--- src/rtl/mips_ctrl_pkg.sv ---
// Shared types and constants for the multi-cycle MIPS controller.
// Optional macro MIPS_CTRL_BNE_EN enables the bne state (see mips_mc_controller).
package mips_ctrl_pkg;

    typedef enum logic [3:0] {
        S_FETCH  = 4'd0,
        S_DECODE = 4'd1,
        S_MEMADR = 4'd2,
        S_MEMRD  = 4'd3,
        S_MEMWB  = 4'd4,
        S_MEMWR  = 4'd5,
        S_RTEX   = 4'd6,
        S_RTWB   = 4'd7,
        S_BEQEX  = 4'd8,
        S_ADDIEX = 4'd9,
        S_ADDIWB = 4'd10,
        S_BNEEX  = 4'd11
    } state_t;

    localparam logic [5:0] OP_RTYPE = 6'b000000;
    localparam logic [5:0] OP_LW    = 6'b100011;
    localparam logic [5:0] OP_SW    = 6'b101011;
    localparam logic [5:0] OP_BEQ   = 6'b000100;
    localparam logic [5:0] OP_ADDI  = 6'b001000;
    localparam logic [5:0] OP_BNE   = 6'b000101;

    localparam logic [5:0] FN_ADD = 6'b100000;
    localparam logic [5:0] FN_SUB = 6'b100010;
    localparam logic [5:0] FN_AND = 6'b100100;
    localparam logic [5:0] FN_OR  = 6'b100101;
    localparam logic [5:0] FN_SLT = 6'b101010;

    localparam logic [2:0] ALU_ADD = 3'b010;
    localparam logic [2:0] ALU_SUB = 3'b110;
    localparam logic [2:0] ALU_AND = 3'b000;
    localparam logic [2:0] ALU_OR  = 3'b001;
    localparam logic [2:0] ALU_SLT = 3'b111;

    localparam logic [1:0] ALUOP_ADD   = 2'b00;
    localparam logic [1:0] ALUOP_SUB   = 2'b01;
    localparam logic [1:0] ALUOP_FUNCT = 2'b10;

endpackage

--- src/rtl/mips_alu_decoder.sv ---
// Combinational ALUOp/funct to ALUControl mapping; flags unknown funct codes.
module mips_alu_decoder
    import mips_ctrl_pkg::*;
(
    input  logic [1:0] i_alu_op,
    input  logic [5:0] i_funct,
    output logic [2:0] o_alu_control,
    output logic       o_funct_bad
);

    // ALU operation select
    always_comb begin
        o_alu_control = ALU_ADD;
        o_funct_bad   = 1'b0;
        case (i_alu_op)
            ALUOP_ADD: o_alu_control = ALU_ADD;
            ALUOP_SUB: o_alu_control = ALU_SUB;
            ALUOP_FUNCT: begin
                case (i_funct)
                    FN_ADD:  o_alu_control = ALU_ADD;
                    FN_SUB:  o_alu_control = ALU_SUB;
                    FN_AND:  o_alu_control = ALU_AND;
                    FN_OR:   o_alu_control = ALU_OR;
                    FN_SLT:  o_alu_control = ALU_SLT;
                    default: begin
                        o_alu_control = ALU_ADD;
                        o_funct_bad   = 1'b1;
                    end
                endcase
            end
            default: o_alu_control = ALU_ADD;
        endcase
    end

endmodule

--- src/rtl/mips_mc_controller.sv ---
// Multi-cycle MIPS control FSM with retire counter and sticky illegal-op flag.
// Define MIPS_CTRL_BNE_EN to decode op 000101 (bne) into the BNEEX state.
module mips_mc_controller
    import mips_ctrl_pkg::*;
#(
    parameter int CNT_W = 32
) (
    input  logic             clk,
    input  logic             reset,
    input  logic [5:0]       op,
    input  logic [5:0]       funct,
    input  logic             zero,
    output logic             PCEn,
    output logic             IorD,
    output logic             MemWrite,
    output logic             IRWrite,
    output logic             PCWrite,
    output logic             MemtoReg,
    output logic             RegDst,
    output logic             Branch,
    output logic             PCSrc,
    output logic [2:0]       ALUControl,
    output logic [1:0]       ALUSrcB,
    output logic             ALUSrcA,
    output logic             RegWrite,
    output logic             instr_done,
    output logic [CNT_W-1:0] retired,
    output logic             illegal_op
);

    state_t           r_state;
    state_t           w_next;
    logic [CNT_W-1:0] r_retired;
    logic             r_illegal;
    logic [1:0]       w_alu_op;
    logic             w_funct_bad;
    logic             w_illegal_set;
    logic             w_taken;
    logic             w_memwrite;
    logic             w_irwrite;
    logic             w_pcwrite;
    logic             w_regwrite;
    logic             w_done;

    mips_alu_decoder u_alu_dec (
        .i_alu_op      (w_alu_op),
        .i_funct       (funct),
        .o_alu_control (ALUControl),
        .o_funct_bad   (w_funct_bad)
    );

    // State register
    always_ff @(posedge clk or negedge reset) begin
        if (!reset) begin
            r_state <= S_FETCH;
        end else begin
            r_state <= w_next;
        end
    end

    // Next-state and Moore outputs
    always_comb begin
        w_next        = r_state;
        w_alu_op      = ALUOP_ADD;
        w_illegal_set = 1'b0;
        w_taken       = zero;
        IorD          = 1'b0;
        w_memwrite    = 1'b0;
        w_irwrite     = 1'b0;
        w_pcwrite     = 1'b0;
        MemtoReg      = 1'b0;
        RegDst        = 1'b0;
        Branch        = 1'b0;
        PCSrc         = 1'b0;
        ALUSrcB       = 2'b00;
        ALUSrcA       = 1'b0;
        w_regwrite    = 1'b0;
        w_done        = 1'b0;
        case (r_state)
            S_FETCH: begin
                ALUSrcB   = 2'b01;
                w_irwrite = 1'b1;
                w_pcwrite = 1'b1;
                w_next    = S_DECODE;
            end
            S_DECODE: begin
                ALUSrcB = 2'b11;
                case (op)
                    OP_LW, OP_SW: w_next = S_MEMADR;
                    OP_RTYPE:     w_next = S_RTEX;
                    OP_BEQ:       w_next = S_BEQEX;
                    OP_ADDI:      w_next = S_ADDIEX;
`ifdef MIPS_CTRL_BNE_EN
                    OP_BNE:       w_next = S_BNEEX;
`endif
                    default: begin
                        w_next        = S_FETCH;
                        w_illegal_set = 1'b1;
                    end
                endcase
            end
            S_MEMADR: begin
                ALUSrcA = 1'b1;
                ALUSrcB = 2'b10;
                w_next  = (op == OP_SW) ? S_MEMWR : S_MEMRD;
            end
            S_MEMRD: begin
                IorD   = 1'b1;
                w_next = S_MEMWB;
            end
            S_MEMWB: begin
                MemtoReg   = 1'b1;
                w_regwrite = 1'b1;
                w_done     = 1'b1;
                w_next     = S_FETCH;
            end
            S_MEMWR: begin
                IorD       = 1'b1;
                w_memwrite = 1'b1;
                w_done     = 1'b1;
                w_next     = S_FETCH;
            end
            S_RTEX: begin
                ALUSrcA       = 1'b1;
                w_alu_op      = ALUOP_FUNCT;
                w_illegal_set = w_funct_bad;
                w_next        = S_RTWB;
            end
            S_RTWB: begin
                RegDst     = 1'b1;
                w_regwrite = 1'b1;
                w_done     = 1'b1;
                w_next     = S_FETCH;
            end
            S_BEQEX, S_BNEEX: begin
                ALUSrcA  = 1'b1;
                w_alu_op = ALUOP_SUB;
                Branch   = 1'b1;
                PCSrc    = 1'b1;
                w_done   = 1'b1;
                w_taken  = (r_state == S_BNEEX) ? ~zero : zero;
                w_next   = S_FETCH;
            end
            S_ADDIEX: begin
                ALUSrcA = 1'b1;
                ALUSrcB = 2'b10;
                w_next  = S_ADDIWB;
            end
            S_ADDIWB: begin
                w_regwrite = 1'b1;
                w_done     = 1'b1;
                w_next     = S_FETCH;
            end
            default: w_next = S_FETCH;
        endcase
    end

    // Write strobes are suppressed combinationally while reset is held
    assign MemWrite   = reset & w_memwrite;
    assign IRWrite    = reset & w_irwrite;
    assign PCWrite    = reset & w_pcwrite;
    assign RegWrite   = reset & w_regwrite;
    assign instr_done = reset & w_done;
    assign PCEn       = reset & (w_pcwrite | (Branch & w_taken));

    // Retired-instruction counter and sticky illegal flag
    always_ff @(posedge clk or negedge reset) begin
        if (!reset) begin
            r_retired <= {CNT_W{1'b0}};
            r_illegal <= 1'b0;
        end else begin
            if (w_done) begin
                r_retired <= r_retired + {{(CNT_W-1){1'b0}}, 1'b1};
            end
            if (w_illegal_set) begin
                r_illegal <= 1'b1;
            end
        end
    end

    assign retired    = r_retired;
    assign illegal_op = r_illegal;

endmodule
--- config.mk ---
export PLATFORM = asap7
export DESIGN_NAME = mips_mc_controller
export DESIGN_NICKNAME = d
export VERILOG_FILES = /design/src/rtl/mips_ctrl_pkg.sv /design/src/rtl/mips_alu_decoder.sv /design/src/rtl/mips_mc_controller.sv
export SDC_FILE = /design/constraint.sdc
export NUM_CORES = 1
export LEC_CHECK = 0
export BUFFER_PORTS_ARGS = -buffer_cell BUFx3_ASAP7_75t_R
export CELL_PAD_IN_SITES_DETAIL_PLACEMENT = 0
export CELL_PAD_IN_SITES_GLOBAL_PLACEMENT = 1
export CORE_UTILIZATION = 38
export CORNER = TC
export CTS_CLUSTER_SIZE = 24
export DETAILED_ROUTE_END_ITERATION = 16
export PLACE_DENSITY_LB_ADDON = 0.2
export SETUP_SLACK_MARGIN = 5.0
export SLEW_MARGIN = 20
export SYNTH_ARGS = -nofsm -noshare
export SYNTH_HDL_FRONTEND = slang
export SYNTH_SLANG_ARGS = --single-unit
--- constraint.sdc ---
# times in ps, capacitances in fF
create_clock -name clk -period 325 [get_ports clk]
set_input_delay 32.5 -clock clk [delete_from_list [all_inputs] [get_ports clk]]
set_output_delay 32.5 -clock clk [all_outputs]
set_load 5 [all_outputs]
# --- Yosys cells after proc, flatten, opt, wreduce, memory -nomap -nowiden ---
# Index checks and enable logic that the tools add are counted.
totals:
  regBits: 37
  elab_cells: 67
classes:
  n_addsub: 1
  n_eq_ne: 22
  n_mux: 22
  bitwise: 8
  reduce_logical: 11
ops:
  columns: ["operator", "n"]
  rows:
  - ["equality test 6 bit, second input constant", 7]
  - ["adder 32 x 1 -> 32 bit, second input constant", 1]
  - ["case mux 4 bit (6 select lines)", 1]
  - ["equality test 4 x 3 -> 1 bit, second input constant", 4]
  - ["equality test 4 bit, second input constant", 4]
  - ["case mux 4 bit (4 select lines)", 1]
  - ["OR reduction 5 bit", 3]
  - ["2-to-1 mux 1 bit", 14]
  - ["case mux 3 bit (4 select lines)", 1]
  - ["equality test 4 x 2 -> 1 bit, second input constant", 2]
  - ["OR reduction 2 bit", 4]
  - ["AND 1 bit", 6]
  - ["equality test 6 x 3 -> 1 bit, second input constant", 1]
  - ["equality test 6 x 4 -> 1 bit, second input constant", 1]
  - ["zero test 6 bit", 1]
  - ["case mux 2 bit (3 select lines)", 1]
  - ["case mux 3 bit (2 select lines)", 1]
  - ["OR reduction 6 bit", 1]
  - ["equality test 4 x 1 -> 1 bit, second input constant", 1]
  - ["zero test 4 bit", 1]
  - ["case mux 2 bit (2 select lines)", 1]
  - ["2-to-1 mux 3 bit", 1]
  - ["OR reduction 3 bit", 1]
  - ["equality test 2 x 1 -> 1 bit, second input constant", 1]
  - ["other kinds (4)", 4]

# --- Longest topological paths before layout ---
# Gate-level depths: netlist (run 1).
depth:
  depth_word: 6
  depth_mapped: 6
  depth_no_buf: 5

# --- Cells and area by module ---
# A second synthesis (run 1) with hierarchy kept.
hier_totals:
  cells_unflattened: 232
  hier_area_um2: 33.111
modules_own_cells:
  columns: ["module", "instances", "cells_per_inst", "area_per_inst_um2", "seq_area_each_um2"]
  rows:
  - ["mips_mc_controller", 1, 215, 31.464, 14.026]
  - ["mips_alu_decoder", 1, 17, 1.648, 0.000]

# --- Worst setup path before layout (run 1) ---
# No wires, ideal clock.
synth_timing:
  path_type: "flip-flop to flip-flop"
  from: "reg r_retired[7] (netlist: retired[7])"
  to: "reg r_retired[27] (netlist: retired[27])"
  setup_ps: 28.0
  t_arrival_ps: 297.5
  path_slack_ps: -0.5
  path_stages_with_launch: 6
  n_path_buf: 0
  path_cell_list: "DFFASRHQNx1 -> OR5x1 -> OR5x1 -> OR4x1 -> OR5x1 -> XNOR2x1"
synth_via:
  elab_chain_cells: 1
synth_rtl:
  columns: ["element", "line_no", "text"]
  rows:
  - ["start, declared", "mips_mc_controller.sv:33", "logic [CNT_W-1:0] r_retired;"]
  - ["start signal, assigned", "mips_mc_controller.sv:169", "r_retired <= {CNT_W{1'b0}};"]
  - ["start signal, assigned", "mips_mc_controller.sv:173", "r_retired <= r_retired + {{(CNT_W-1){1'b0}}, 1'b1};"]
  - ["adder 32 x 1 -> 32 bit", "mips_mc_controller.sv:173", null]
# No other way between the ends.
# A chain may end at the register's enable or synchronous reset.

# --- Worst setup path after layout (run 1) ---
# Same ends and word-level chain as after synthesis.

==> summary.md, run 1 <==
* **RePlAce Congestion** 0.4967
* **post-layout net count** 382
* **Total Routing Usage GR** 6.763%
* **Syn Inst Count** 240
* **launch instance of the worst min-delay path** op[2]
* **number of H-tree branching levels** 2
* **number of nets with antenna violations after detailed routing** 0
* **synthesized area** 33.11 um^2
* **register clock-pin slew on the reported worst setup and hold paths** 35 ps
* **height of the chip** 11.33 um
* **Max Fclk** 3220 MHz
* **final hold slack** 6.371 ps
* **CTS Sinks** 37
* **final setup skew** 5.395 ps
* **total grt overflow** 0
* **startpoint-to-endpoint class of the critical path** flop to flop
* **final sum of negative setup slack** 0 ps
* **fraction of post-synthesis cell area in the top cell type by area** 42.36%
* **pin count of the biggest net entering global routing** 32
* **effective utilization at floorplan** 38.83%
* **flip-flop and latch count after synthesis** 37
* **total via count in the routed design** 2,587
* **share of the yosys chip area belonging to registers** 42.36%
* **clock root cell** BUFx2_ASAP7_75t_R
* **worst slew slack as a fraction of its limit** 69.87%
* **number of cells on the worst reg-to-reg path** 5
* **arrival time of data at the critical path endpoint** 347 ps
* **1st-iter DRT viols** 71
* **Worst setup SP type** flop
* **Inserted Clock Buffers** 5
* **placeable core area** 85.26 um^2
* **endpoint of the worst hold path** r_state[0]
* **endpoint type of the worst setup path** flop
* **VDD IR-drop max** 2096 uV
* **average instance area after synthesis** 0.1380 um^2
* **instance count along the most critical hold path** 3
* **class of the tightest hold or removal check** input port to flop
* **largest area contributor in the netlist** DFFASRHQNx1_ASAP7_75t_R
* **count of port buffers added during placement** 64
* **Pleak** 42.22 nW
* **global-route wire length before repair** 1.106 mm
* **# setup viols final** 0
* **clock latency on the worst-skew pair** 53 ps
* **number of hold violations in the final report** 0
* **cell area power density** 7893 nW/um^2
* **area growth from synthesis to layout** 36.50%
* **via count of the first global-routing pass** 2,526
* **antenna diode count** 0
* **end of the worst register-to-register path** retired[27]
* **top-level I/O count** 65
* **estimated wirelength of the detail-placed design** 541.8 um
* **min Tclk post-route** 310.6 ps
* **buffers from clock root to sink, at most** 2
* **horizontal extent of the die** 11.33 um
* **TritonCTS clock tree** built
* **number of warnings issued by yosys** 1
* **Routed WL** 689 um
* **standard-cell rows** 34
* **part of the cycle the worst path needs** 95.57%
* **cell types with the largest area share after synthesis** DFFASRHQNx1_ASAP7_75t_R 42%, XNOR2x2_ASAP7_75t_R 13%, INVx1_ASAP7_75t_R 6.3%
* **number of pins exceeding their max-slew limit in the final report** 0
* **CP max FO** 4
* **count of unresolved DRC violations after routing** 0
* **required time at the worst-slack endpoint** 361 ps
* **max-cap check violation count** 0
* **slack of the worst reg-to-reg path** 14 ps
* **layout cell share with drive strength beyond 1** 43.21%
* **result of the run** finished clean
* **worst reg2reg startpoint** retired[7]
* **detailed-routing iteration count for the pre-antenna-repair pass** 2
* **number of distinct library cells after synthesis** 27
* **RSZ-0062 raised after global routing** true
* **Die Outline Area** 128.5 um^2
* **per-cell routed wire length** 1.580 um
* **transition time at the pin with the least slew margin** 96.41 ps
* **ratio of routed vias to standard cells** 5.933
==> layout make-up <==
| class | count | area (um^2) |
|---|---|---|
| inverter | 48 | 2.129 |
| clock buffer | 6 | 0.5686 |
| timing repair buffer | 92 | 8.223 |
| tie | 37 | 1.618 |
| multi-input combinational | 146 | 16.50 |
| fill | 507 | 40.07 |
| tap | 68 | 1.983 |
| clock inverter | 2 | 0.1458 |
| sequential | 37 | 14.03 |
==> routing by layer <==
layer  track usage (%)  wire (um)  share of wire [%]  vias to the layer above
M1                   -          -                  -                     1012
M2               14.52        252                 37                     1386
M3               13.88        343                 50                      140
M4               2.570         55                8.0                       49
M5               2.065         37                5.4                        0
M6                   0          0                  0                        0
M7                   0          0                  0                        -
==> where the power goes <==
group          internal, W  total (W)  switching [W]  leakage [nW]
clock            0.0000311  0.0000774      0.0000463         0.801
sequential       0.0000960   0.000105     0.00000935          5.41
combinational    0.0000802   0.000174      0.0000938          36.0
total             0.000207   0.000357       0.000149          42.2
==> through the flow <==
step / std cells / utilization [%] / setup WS, ps / power, W / cell area, um^2
2_1_floorplan: 276 / - / 13.08 / 0.0002193 / 34.69
3_3_place_gp: 418 / 50.80 / 16.17 / 0.0002682 / 43.32
3_5_place_dp: 418 / 50.80 / 13.83 / 0.0002685 / 43.32
4_1_cts: 430 / 52.10 / 3.973 / 0.0003504 / 44.43
5_1_grt: 436 / 53.01 / 2.376 / 0.0003705 / 45.20
6_report: 436 / 53.01 / 14.41 / 0.0003568 / 45.20
==> logic make-up after synthesis <==
logic type	share of synthesized area, %
other cells	0.1321
buf+inv	8.102
flops	42.36
simple gates	27.39
compound gates	7.354
xor+xnor	14.66
==> state kept, by name, summed over array words and instances, names as in the netlist <==
| name | cells |
|---|---|
| r_state | 4 |
| retired | 32 |
| illegal_op | 1 |
==> cell usage in the layout (no fill, tap or decap), types with 4 or more instances in the layout <==
cell type,instances
XNOR2x2_ASAP7_75t_R,26
AO21x1_ASAP7_75t_R,4
BUFx3_ASAP7_75t_R,86
OAI21x1_ASAP7_75t_R,4
DFFASRHQNx1_ASAP7_75t_R,37
AND3x1_ASAP7_75t_R,12
OR4x2_ASAP7_75t_R,4
NAND2x1_ASAP7_75t_R,4
AND2x2_ASAP7_75t_R,11
TIEHIx1_ASAP7_75t_R,37
OR5x1_ASAP7_75t_R,6
OR4x1_ASAP7_75t_R,16
NOR2x1_ASAP7_75t_R,12
OA21x2_ASAP7_75t_R,4
AND4x1_ASAP7_75t_R,5
OR2x2_ASAP7_75t_R,4
OR3x1_ASAP7_75t_R,15
INVx1_ASAP7_75t_R,46
BUFx2_ASAP7_75t_R,7
OA211x2_ASAP7_75t_R,5
==> critical path, stage by stage, from the launching register on <==
cell,delay [ps]
DFFASRHQNx1_ASAP7_75t_R,76
OR5x1_ASAP7_75t_R,52
OR5x1_ASAP7_75t_R,48
OR4x1_ASAP7_75t_R,50
OR5x1_ASAP7_75t_R,54
XNOR2x1_ASAP7_75t_R,14
==> worst max-delay path by stage <==
stage / from / end / slack [ps] / cells after the start
detailed placement: retired[9] / retired[27] / 14 / 5
CTS: r_state[2] / ALUControl[1] / 4 / 6
global placement: retired[9] / retired[27] / 16 / 5
global route: r_state[1] / ALUControl[1] / 2 / 6
finish: retired[7] / retired[27] / 14 / 5
floorplan: retired[6] / retired[27] / 13 / 5
==> what timing repair did <==
item                                   CTS  global route
hold buffers                             2             0
endpoints found under the hold margin    6             0
resized for setup                        2             6
setup buffers                            2             6
gates cloned                             0             0
pin swaps                                0             2
setup endpoints to repair                3             5
==> Yosys cell counts <==
cell type                 n
AND2x2_ASAP7_75t_R       11
AND3x1_ASAP7_75t_R       12
AND4x1_ASAP7_75t_R        5
AND5x1_ASAP7_75t_R        3
AO21x1_ASAP7_75t_R        4
AO22x1_ASAP7_75t_R        1
AO32x1_ASAP7_75t_R        1
AOI211x1_ASAP7_75t_R      1
AOI221x1_ASAP7_75t_R      1
BUFx2_ASAP7_75t_R         8
DFFASRHQNx1_ASAP7_75t_R  37
INVx1_ASAP7_75t_R        48
NAND2x1_ASAP7_75t_R       5
NOR2x1_ASAP7_75t_R       12
NOR3x1_ASAP7_75t_R        1
OA211x2_ASAP7_75t_R       5
OA21x2_ASAP7_75t_R        4
OAI21x1_ASAP7_75t_R       4
OR2x2_ASAP7_75t_R         5
OR3x1_ASAP7_75t_R        15
OR4x1_ASAP7_75t_R        16
OR4x2_ASAP7_75t_R         4
OR5x1_ASAP7_75t_R         6
TIEHIx1_ASAP7_75t_R       1
XNOR2x1_ASAP7_75t_R       3
XNOR2x2_ASAP7_75t_R      26
XOR2x2_ASAP7_75t_R        1
Note: power is estimated with default switching activity, not from simulation.
==> run 2: changes to the inputs <==
--- a/config.mk
+++ b/config.mk
@@ -5,7 +5,7 @@
 export SDC_FILE = /design/constraint.sdc
 export NUM_CORES = 1
 export LEC_CHECK = 0
-export BUFFER_PORTS_ARGS = -buffer_cell BUFx3_ASAP7_75t_R
+export BUFFER_PORTS_ARGS = -buffer_cell BUFx2_ASAP7_75t_R
 export CELL_PAD_IN_SITES_DETAIL_PLACEMENT = 0
 export CELL_PAD_IN_SITES_GLOBAL_PLACEMENT = 1
 export CORE_UTILIZATION = 38
==> summary.md, run 2 (synthesis results as in run 1) <==
* **count of unresolved DRC violations after routing** 0, unchanged
* **final setup skew** 7.657 ps, was 5.395 ps
* **most frequent standard cell in the layout excluding fill and tap cells** BUFx2_ASAP7_75t_R, was BUFx3_ASAP7_75t_R
* **final sum of negative setup slack** 0 ps, unchanged
* **CP max FO** 4, unchanged
* **via count of the first global-routing pass** 2,491, was 2,526
* **number of H-tree branching levels** 2, unchanged
* **endpoint type of the worst setup path** primary output, was flop
* **placeable core area** 85.26 um^2, unchanged
* **slowest library cell on the worst path** DFFASRHQNx1_ASAP7_75t_R, unchanged
* **Switch Pwr** 0.0001520 W, was 0.0001495 W
* **Worst setup SP type** flop, unchanged
* **CTS Sinks** 37, unchanged
* **antenna diode count** 0, unchanged
* **Total Routing Usage GR** 6.800%, was 6.763%
* **global-route wire length before repair** 1.110 mm, was 1.106 mm
* **internal power** 0.0002114 W, was 0.0002073 W
* **total grt overflow** 0, unchanged
* **ratio of routed vias to standard cells** 5.876, was 5.933
* **part of the cycle the worst path needs** 95.86%, was 95.57%
* **ordered list of cells on the worst path** INVx2 -> AND2x2 -> AND4x1 -> INVx1 -> OR4x1 -> BUFx3, was OR5x1 -> OR5x1 -> OR4x1 -> OR5x1 -> XNOR2x1
* **RSZ-0062 raised after global routing** true, unchanged
* **Max Fclk** 3210 MHz, was 3220 MHz
* **most frequent cells in the layout** 67 x BUFx2_ASAP7_75t_R, 46 x INVx1_ASAP7_75t_R, 37 x DFFASRHQNx1_ASAP7_75t_R, 37 x TIEHIx1_ASAP7_75t_R, 36 x BUFx3_ASAP7_75t_R, was 86 x BUFx3_ASAP7_75t_R, 46 x INVx1_ASAP7_75t_R, 37 x DFFASRHQNx1_ASAP7_75t_R, 37 x TIEHIx1_ASAP7_75t_R, 26 x XNOR2x2_ASAP7_75t_R
* **standard-cell rows** 34, unchanged
* **count of port buffers added during placement** 64, unchanged
* **arrival time of data at the critical path endpoint** 279 ps, was 347 ps
* **horizontal extent of the die** 11.33 um, unchanged
* **non-filler instance count after layout** 444, was 436
* **part of the total power dissipated in the clock network** 19.7%, was 21.7%
* **proportion of power drawn by combinational gates** 51.5%, was 48.8%
* **filler cell count** 513, was 507
* **total via count in the routed design** 2,609, was 2,587
* **effective utilization at floorplan** 38.83%, unchanged
* **clock latency on the worst-skew pair** 55 ps, was 53 ps
* **dpl cell area** 42.12 um^2, was 43.32 um^2
* **register share of total power** 28.8%, was 29.5%
* **pin count of the biggest net entering global routing** 30, was 32
* **required time at the worst-slack endpoint** 293 ps, was 361 ps
* **number of hold violations in the final report** 0, unchanged
* **result of the run** finished clean, unchanged
* **max FFs per register** 32, unchanged
* **Inserted Clock Buffers** 5, unchanged
* **TritonCTS clock tree** built, unchanged
* **area growth from synthesis to layout** 35.93%, was 36.50%
* **transition time at the pin with the least slew margin** 91.16 ps, was 96.41 ps
* **Final Util** 52.79%, was 53.01%
* **RePlAce Congestion** 0.4943, was 0.4967
* **worst slew slack as a fraction of its limit** 71.51%, was 69.87%
* **max-cap check violation count** 0, unchanged
* **top-level I/O count** 65, unchanged
* **1st-iter DRT viols** 60, was 71
* **Pleak** 40.04 nW, was 42.22 nW
* **post-layout net count** 391, was 382
* **estimated wirelength of the detail-placed design** 535.6 um, was 541.8 um
* **number of pins exceeding their max-slew limit in the final report** 0, unchanged
* **class of the tightest hold or removal check** input port to async pin, was input port to flop
* **VDD IR-drop max** 2516 uV, was 2096 uV
* **layout cell share with drive strength beyond 1** 44.68%, was 43.21%
* **min Tclk post-route** 311.5 ps, was 310.6 ps
* **per-cell routed wire length** 1.610 um, was 1.580 um
* **height of the chip** 11.33 um, unchanged
* **buffers from clock root to sink, at most** 2, unchanged
* **cell total after placement** 415, was 418
* **Routed WL** 715 um, was 689 um
* **detailed-routing iteration count for the pre-antenna-repair pass** 4, was 2
* **register clock-pin slew on the reported worst setup and hold paths** 32 ps, was 35 ps
* **Die Outline Area** 128.5 um^2, unchanged
* **cell area power density** 8074 nW/um^2, was 7893 nW/um^2
* **number of nets with antenna violations after detailed routing** 0, unchanged
* **startpoint-to-endpoint class of the critical path** flop to primary output, was flop to flop
* **delay of the slowest cell on the worst path** 73 ps, was 76 ps
* **clock root cell** BUFx2_ASAP7_75t_R, unchanged
* **post-route standard cell area excluding fillers** 45.01 um^2, was 45.20 um^2
* **net switching share of the total power** 41.83%, was 41.90%
* **# setup viols final** 0, unchanged
==> run 2: cell count changes in the layout (fill, tap and decap cells not counted) <==
| cell | before | now |
|---|---|---|
| BUFx4f_ASAP7_75t_R | 1 | 0 |
| BUFx8_ASAP7_75t_R | 0 | 1 |
| AND3x2_ASAP7_75t_R | 0 | 1 |
| BUFx10_ASAP7_75t_R | 1 | 0 |
| BUFx3_ASAP7_75t_R | 86 | 36 |
| INVx3_ASAP7_75t_R | 2 | 0 |
| BUFx2_ASAP7_75t_R | 7 | 67 |
| INVx4_ASAP7_75t_R | 0 | 1 |
| AND3x1_ASAP7_75t_R | 12 | 11 |
==> run 2: power by group through the flow <==
stage                     Combinational (W)  Clock [W]  Sequential, W
final                              0.000187  0.0000717       0.000105
after global routing               0.000195  0.0000774       0.000106
after CTS                          0.000159  0.0000734       0.000104
after detailed placement           0.000151          0       0.000109
after global placement             0.000150          0       0.000108
after floorplan                    0.000113          0       0.000106
==> run 2: cell type report <==
type | instances | area [um^2] | area share (%)
timing repair buffer | 101 | 8.106 | 18.01
inverter | 48 | 2.129 | 4.730
clock buffer | 6 | 0.5395 | 1.199
clock inverter | 1 | 0.08748 | 0.1944
tap | 68 | 1.983 | 4.406
multi-input combinational | 146 | 16.52 | 36.70
sequential | 37 | 14.03 | 31.16
tie | 37 | 1.618 | 3.596
==> run 2: worst max-delay path: cells and delay by family (launching register included) <==
| family | cells | cell delay (ps) |
|---|---|---|
| simple gates | 3 | 99 |
| flops | 1 | 73 |
| buf+inv | 3 | 54 |
==> run 2: repair_timing <==
action	CTS	global route
gates resized for setup	2	9
cloned	0	0
setup buffers	5	16
pin swaps	0	4
endpoints found under the setup margin	4	7
hold buffers	1	0
hold endpoints to repair	8	0
==> run 2: final timing paths <==
| path | startpoint | to | slack [ps] | depth (start not counted) |
|---|---|---|---|---|
| max in group asynchronous | reset | retired[26] | 280 | 2 |
| worst min-delay path | reset | retired[3] | 2 | 2 |
| worst max-delay path | r_state[2] | ALUControl[1] | 13 | 6 |
| worst min register to register | retired[31] | retired[31] | 64 | 2 |
| worst max register to register | retired[8] | retired[27] | 14 | 5 |
| min in group clk | op[2] | r_state[0] | 14 | 3 |
==> run 2: routing by layer <==
layer / routed length [um] / global-route usage [%] / vias up
M1: - / - / 1029
M2: 273 / 14.49 / 1411
M3: 354 / 13.98 / 117
M4: 49 / 2.409 / 52
M5: 37 / 2.332 / 0
M6: 0 / 0 / 0
M7: 0 / 0 / -
==> run 2: through the flow <==
| stage | total power [W] | worst slack, ps | hold WS [ps] |
|---|---|---|---|
| 2_1_floorplan | 0.0002193 | 13.08 | 11.34 |
| 3_5_place_dp | 0.0002595 | 4.654 | 39.02 |
| 6_report | 0.0003634 | 13.47 | 2.473 |
| 5_1_grt | 0.0003779 | 2.505 | 1.428 |
| 4_1_cts | 0.0003371 | 1.618 | 1.870 |
| 3_3_place_gp | 0.0002584 | 8.279 | 38.57 |
==> run 3: changes to the inputs <==
--- a/config.mk
+++ b/config.mk
@@ -8,7 +8,7 @@
 export BUFFER_PORTS_ARGS = -buffer_cell BUFx2_ASAP7_75t_R
 export CELL_PAD_IN_SITES_DETAIL_PLACEMENT = 0
 export CELL_PAD_IN_SITES_GLOBAL_PLACEMENT = 1
-export CORE_UTILIZATION = 38
+export CORE_UTILIZATION = 46
 export CORNER = TC
 export CTS_CLUSTER_SIZE = 24
 export DETAILED_ROUTE_END_ITERATION = 16
==> constraint.sdc (replaced) <==
# times in ps, capacitances in fF
create_clock -name clk -period 400 [get_ports clk]
set_input_delay 40 -clock clk [delete_from_list [all_inputs] [get_ports clk]]
set_output_delay 40 -clock clk [all_outputs]
set_load 5 [all_outputs]
==> summary.md, run 3 (synthesis results as in run 1) <==
* **result of the run** finished clean, unchanged
* **cell family contributing the most delay on the critical path** simple AND/OR/NAND/NOR gates, unchanged
* **register clock-pin slew on the reported worst setup and hold paths** 30 ps, was 32 ps
* **startpoint of the worst setup timing path** r_state[2], unchanged
* **most frequent standard cell in the layout excluding fill and tap cells** BUFx2_ASAP7_75t_R, unchanged
* **dpl cell area** 41.10 um^2, was 42.12 um^2
* **number of pins exceeding their max-slew limit in the final report** 0, unchanged
* **most frequent cells in the layout** 70 x BUFx2_ASAP7_75t_R, 48 x INVx1_ASAP7_75t_R, 37 x DFFASRHQNx1_ASAP7_75t_R, 37 x TIEHIx1_ASAP7_75t_R, 26 x XNOR2x2_ASAP7_75t_R, was 67 x BUFx2_ASAP7_75t_R, 46 x INVx1_ASAP7_75t_R, 37 x DFFASRHQNx1_ASAP7_75t_R, 37 x TIEHIx1_ASAP7_75t_R, 36 x BUFx3_ASAP7_75t_R
* **VDD IR-drop max** 1659 uV, was 2516 uV
* **most used cell along the critical path** INVx1_ASAP7_75t_R
* **ratio of routed vias to standard cells** 6.329, was 5.876
* **RePlAce Congestion** 0.5390, was 0.4943
* **horizontal extent of the die** 10.48 um, was 11.33 um
* **final setup skew** 5.260 ps, was 7.657 ps
* **capturing element of the worst setup path** ALUControl[1], unchanged
* **DP Worst Slack** 66.98 ps, was 4.654 ps
* **arrival time of data at the critical path endpoint** 295 ps, was 279 ps
* **global-route wire length before repair** 1.064 mm, was 1.110 mm
* **number of cells on the worst reg-to-reg path** 5, unchanged
* **number of nets with antenna violations after detailed routing** 0, unchanged
* **post-layout power** 0.0002615 W, was 0.0003634 W
* **net switching share of the total power** 43.07%, was 41.83%
* **Inserted Clock Buffers** 5, unchanged
* **startpoint-to-endpoint class of the critical path** flop to primary output, unchanged
* **worst reg2reg startpoint** retired[7], was retired[8]
* **top-level I/O count** 65, unchanged
* **antenna diode count** 0, unchanged
* **slowest library cell on the worst path** DFFASRHQNx1_ASAP7_75t_R, unchanged
* **Max Fclk** 2982 MHz
* **CP bufs+invs** 3, unchanged
* **area growth from synthesis to layout** 26.07%, was 35.93%
* **register share of total power** 32.3%, was 28.8%
* **clock root cell** BUFx2_ASAP7_75t_R, unchanged
* **internal power** 0.0001489 W, was 0.0002114 W
* **min Tclk post-route** 335.3 ps
* **required time at the worst-slack endpoint** 360 ps, was 293 ps
* **per-cell routed wire length** 1.604 um, was 1.610 um
* **Total Routing Usage GR** 7.299%, was 6.800%
* **delay of the slowest cell on the worst path** 68 ps, was 73 ps
* **endpoint type of the worst setup path** primary output, unchanged
* **final sum of negative setup slack** 0 ps, unchanged
* **Switch Pwr** 0.0001126 W, was 0.0001520 W
* **estimated wirelength of the detail-placed design** 504.5 um, was 535.6 um
* **count of port buffers added during placement** 64, unchanged
* **max-cap check violation count** 0, unchanged
* **end of the worst register-to-register path** retired[27], unchanged
* **detailed-routing iteration count for the pre-antenna-repair pass** 2, was 4
* **slack of the worst reg-to-reg path** 65 ps, was 14 ps
* **ordered list of cells on the worst path** INVx1 -> AND2x2 -> AND4x1 -> INVx1 -> OR4x1 -> BUFx2, was INVx2 -> AND2x2 -> AND4x1 -> INVx1 -> OR4x1 -> BUFx3
* **standard-cell rows** 31, was 34
* **number of logic stages on the critical path including buffering** 6, unchanged
* **Die Outline Area** 109.9 um^2, was 128.5 um^2
* **proportion of power drawn by combinational gates** 46.2%, was 51.5%
* **layout cell share with drive strength beyond 1** 38.55%, was 44.68%
* **via count of the first global-routing pass** 2,358, was 2,491
* **Resized Gates After CTS** 0, was 2
* **Routed WL** 653 um, was 715 um
* **Final WS setup** 64.70 ps, was 13.47 ps
* **count of unresolved DRC violations after routing** 0, unchanged
* **placeable core area** 70.51 um^2, was 85.26 um^2
* **effective utilization at floorplan** 46.96%, was 38.83%
* **# setup viols final** 0, unchanged
* **part of the cycle the worst path needs** 83.82%
* **number of hold violations in the final report** 0, unchanged
* **pin count of the biggest net entering global routing** 25, was 30
* **total via count in the routed design** 2,576, was 2,609
* **CP max FO** 5, was 4
* **post-layout net count** 361, was 391
* **number of H-tree branching levels** 2, unchanged
* **height of the chip** 10.48 um, was 11.33 um
* **max FFs per register** 32, unchanged
* **RSZ-0062 raised after global routing** false, was true
* **1st-iter DRT viols** 66, was 60
* **worst slew slack as a fraction of its limit** 55.06%, was 71.51%
* **class of the tightest hold or removal check** input port to async pin, unchanged
* **cell area power density** 6266 nW/um^2, was 8074 nW/um^2
* **transition time at the pin with the least slew margin** 143.8 ps, was 91.16 ps
* **CTS Sinks** 37, unchanged
* **part of the total power dissipated in the clock network** 21.5%, was 19.7%
* **buffers from clock root to sink, at most** 2, unchanged
* **clock latency on the worst-skew pair** 51 ps, was 55 ps
* **filler cell count** 435, was 513
* **total grt overflow** 0, unchanged
* **Worst setup SP type** flop, unchanged
* **Pleak** 33.67 nW, was 40.04 nW
* **TritonCTS clock tree** built, unchanged
* **post-route standard cell area excluding fillers** 41.74 um^2, was 45.01 um^2
## run 3: per-layer routing
layer	global-route usage, %	wire [um]
M6	0	0
M4	2.572	52
M7	0	0
M2	15.12	240
M3	15.37	330
M5	2.524	30
## run 3: what timing repair did
action                    CTS  global route
hold endpoints to repair   13             0
setup buffers               0             0
hold buffers                1             0
## run 3: how the worst min path moves through the flow
stage	startpoint	to	slack [ps]	depth (start not counted)
2_1_floorplan	reset	illegal_op	19	0
3_3_place_gp	reset	illegal_op	53	1
3_5_place_dp	reset	illegal_op	52	1
4_1_cts	reset	r_state[2]	8	2
5_1_grt	reset	illegal_op	7	2
6_report	reset	illegal_op	8	2
## run 3: power groups by stage
stage / Combinational [W] / Sequential [W] / Clock (W)
2_1_floorplan: 0.0000920 / 0.0000863 / 0
3_3_place_gp: 0.000121 / 0.0000865 / 0
3_5_place_dp: 0.000121 / 0.0000869 / 0
4_1_cts: 0.000122 / 0.0000844 / 0.0000573
5_1_grt: 0.000126 / 0.0000848 / 0.0000600
6_report: 0.000121 / 0.0000844 / 0.0000563
## run 3: metrics by stage
| stage | hold slack [ps] | instances | util [%] |
|---|---|---|---|
| after floorplan | 18.84 | 276 | - |
| after global placement | 52.98 | 400 | 58.29 |
| after detailed placement | 52.08 | 400 | 58.29 |
| after CTS | 7.822 | 407 | 59.20 |
| after global routing | 7.013 | 407 | 59.20 |
| final | 8.158 | 407 | 59.20 |
## run 3: layout make-up
type,instances,area [um^2],area share [%]
Multi-Input combinational cell,146,16.36,39.19
Sequential cell,37,14.03,33.60
Timing Repair Buffer,71,5.263,12.61
Inverter,48,2.100,5.030
Tap cell,62,1.808,4.331
Tie cell,37,1.618,3.877
Clock buffer,6,0.5686,1.362
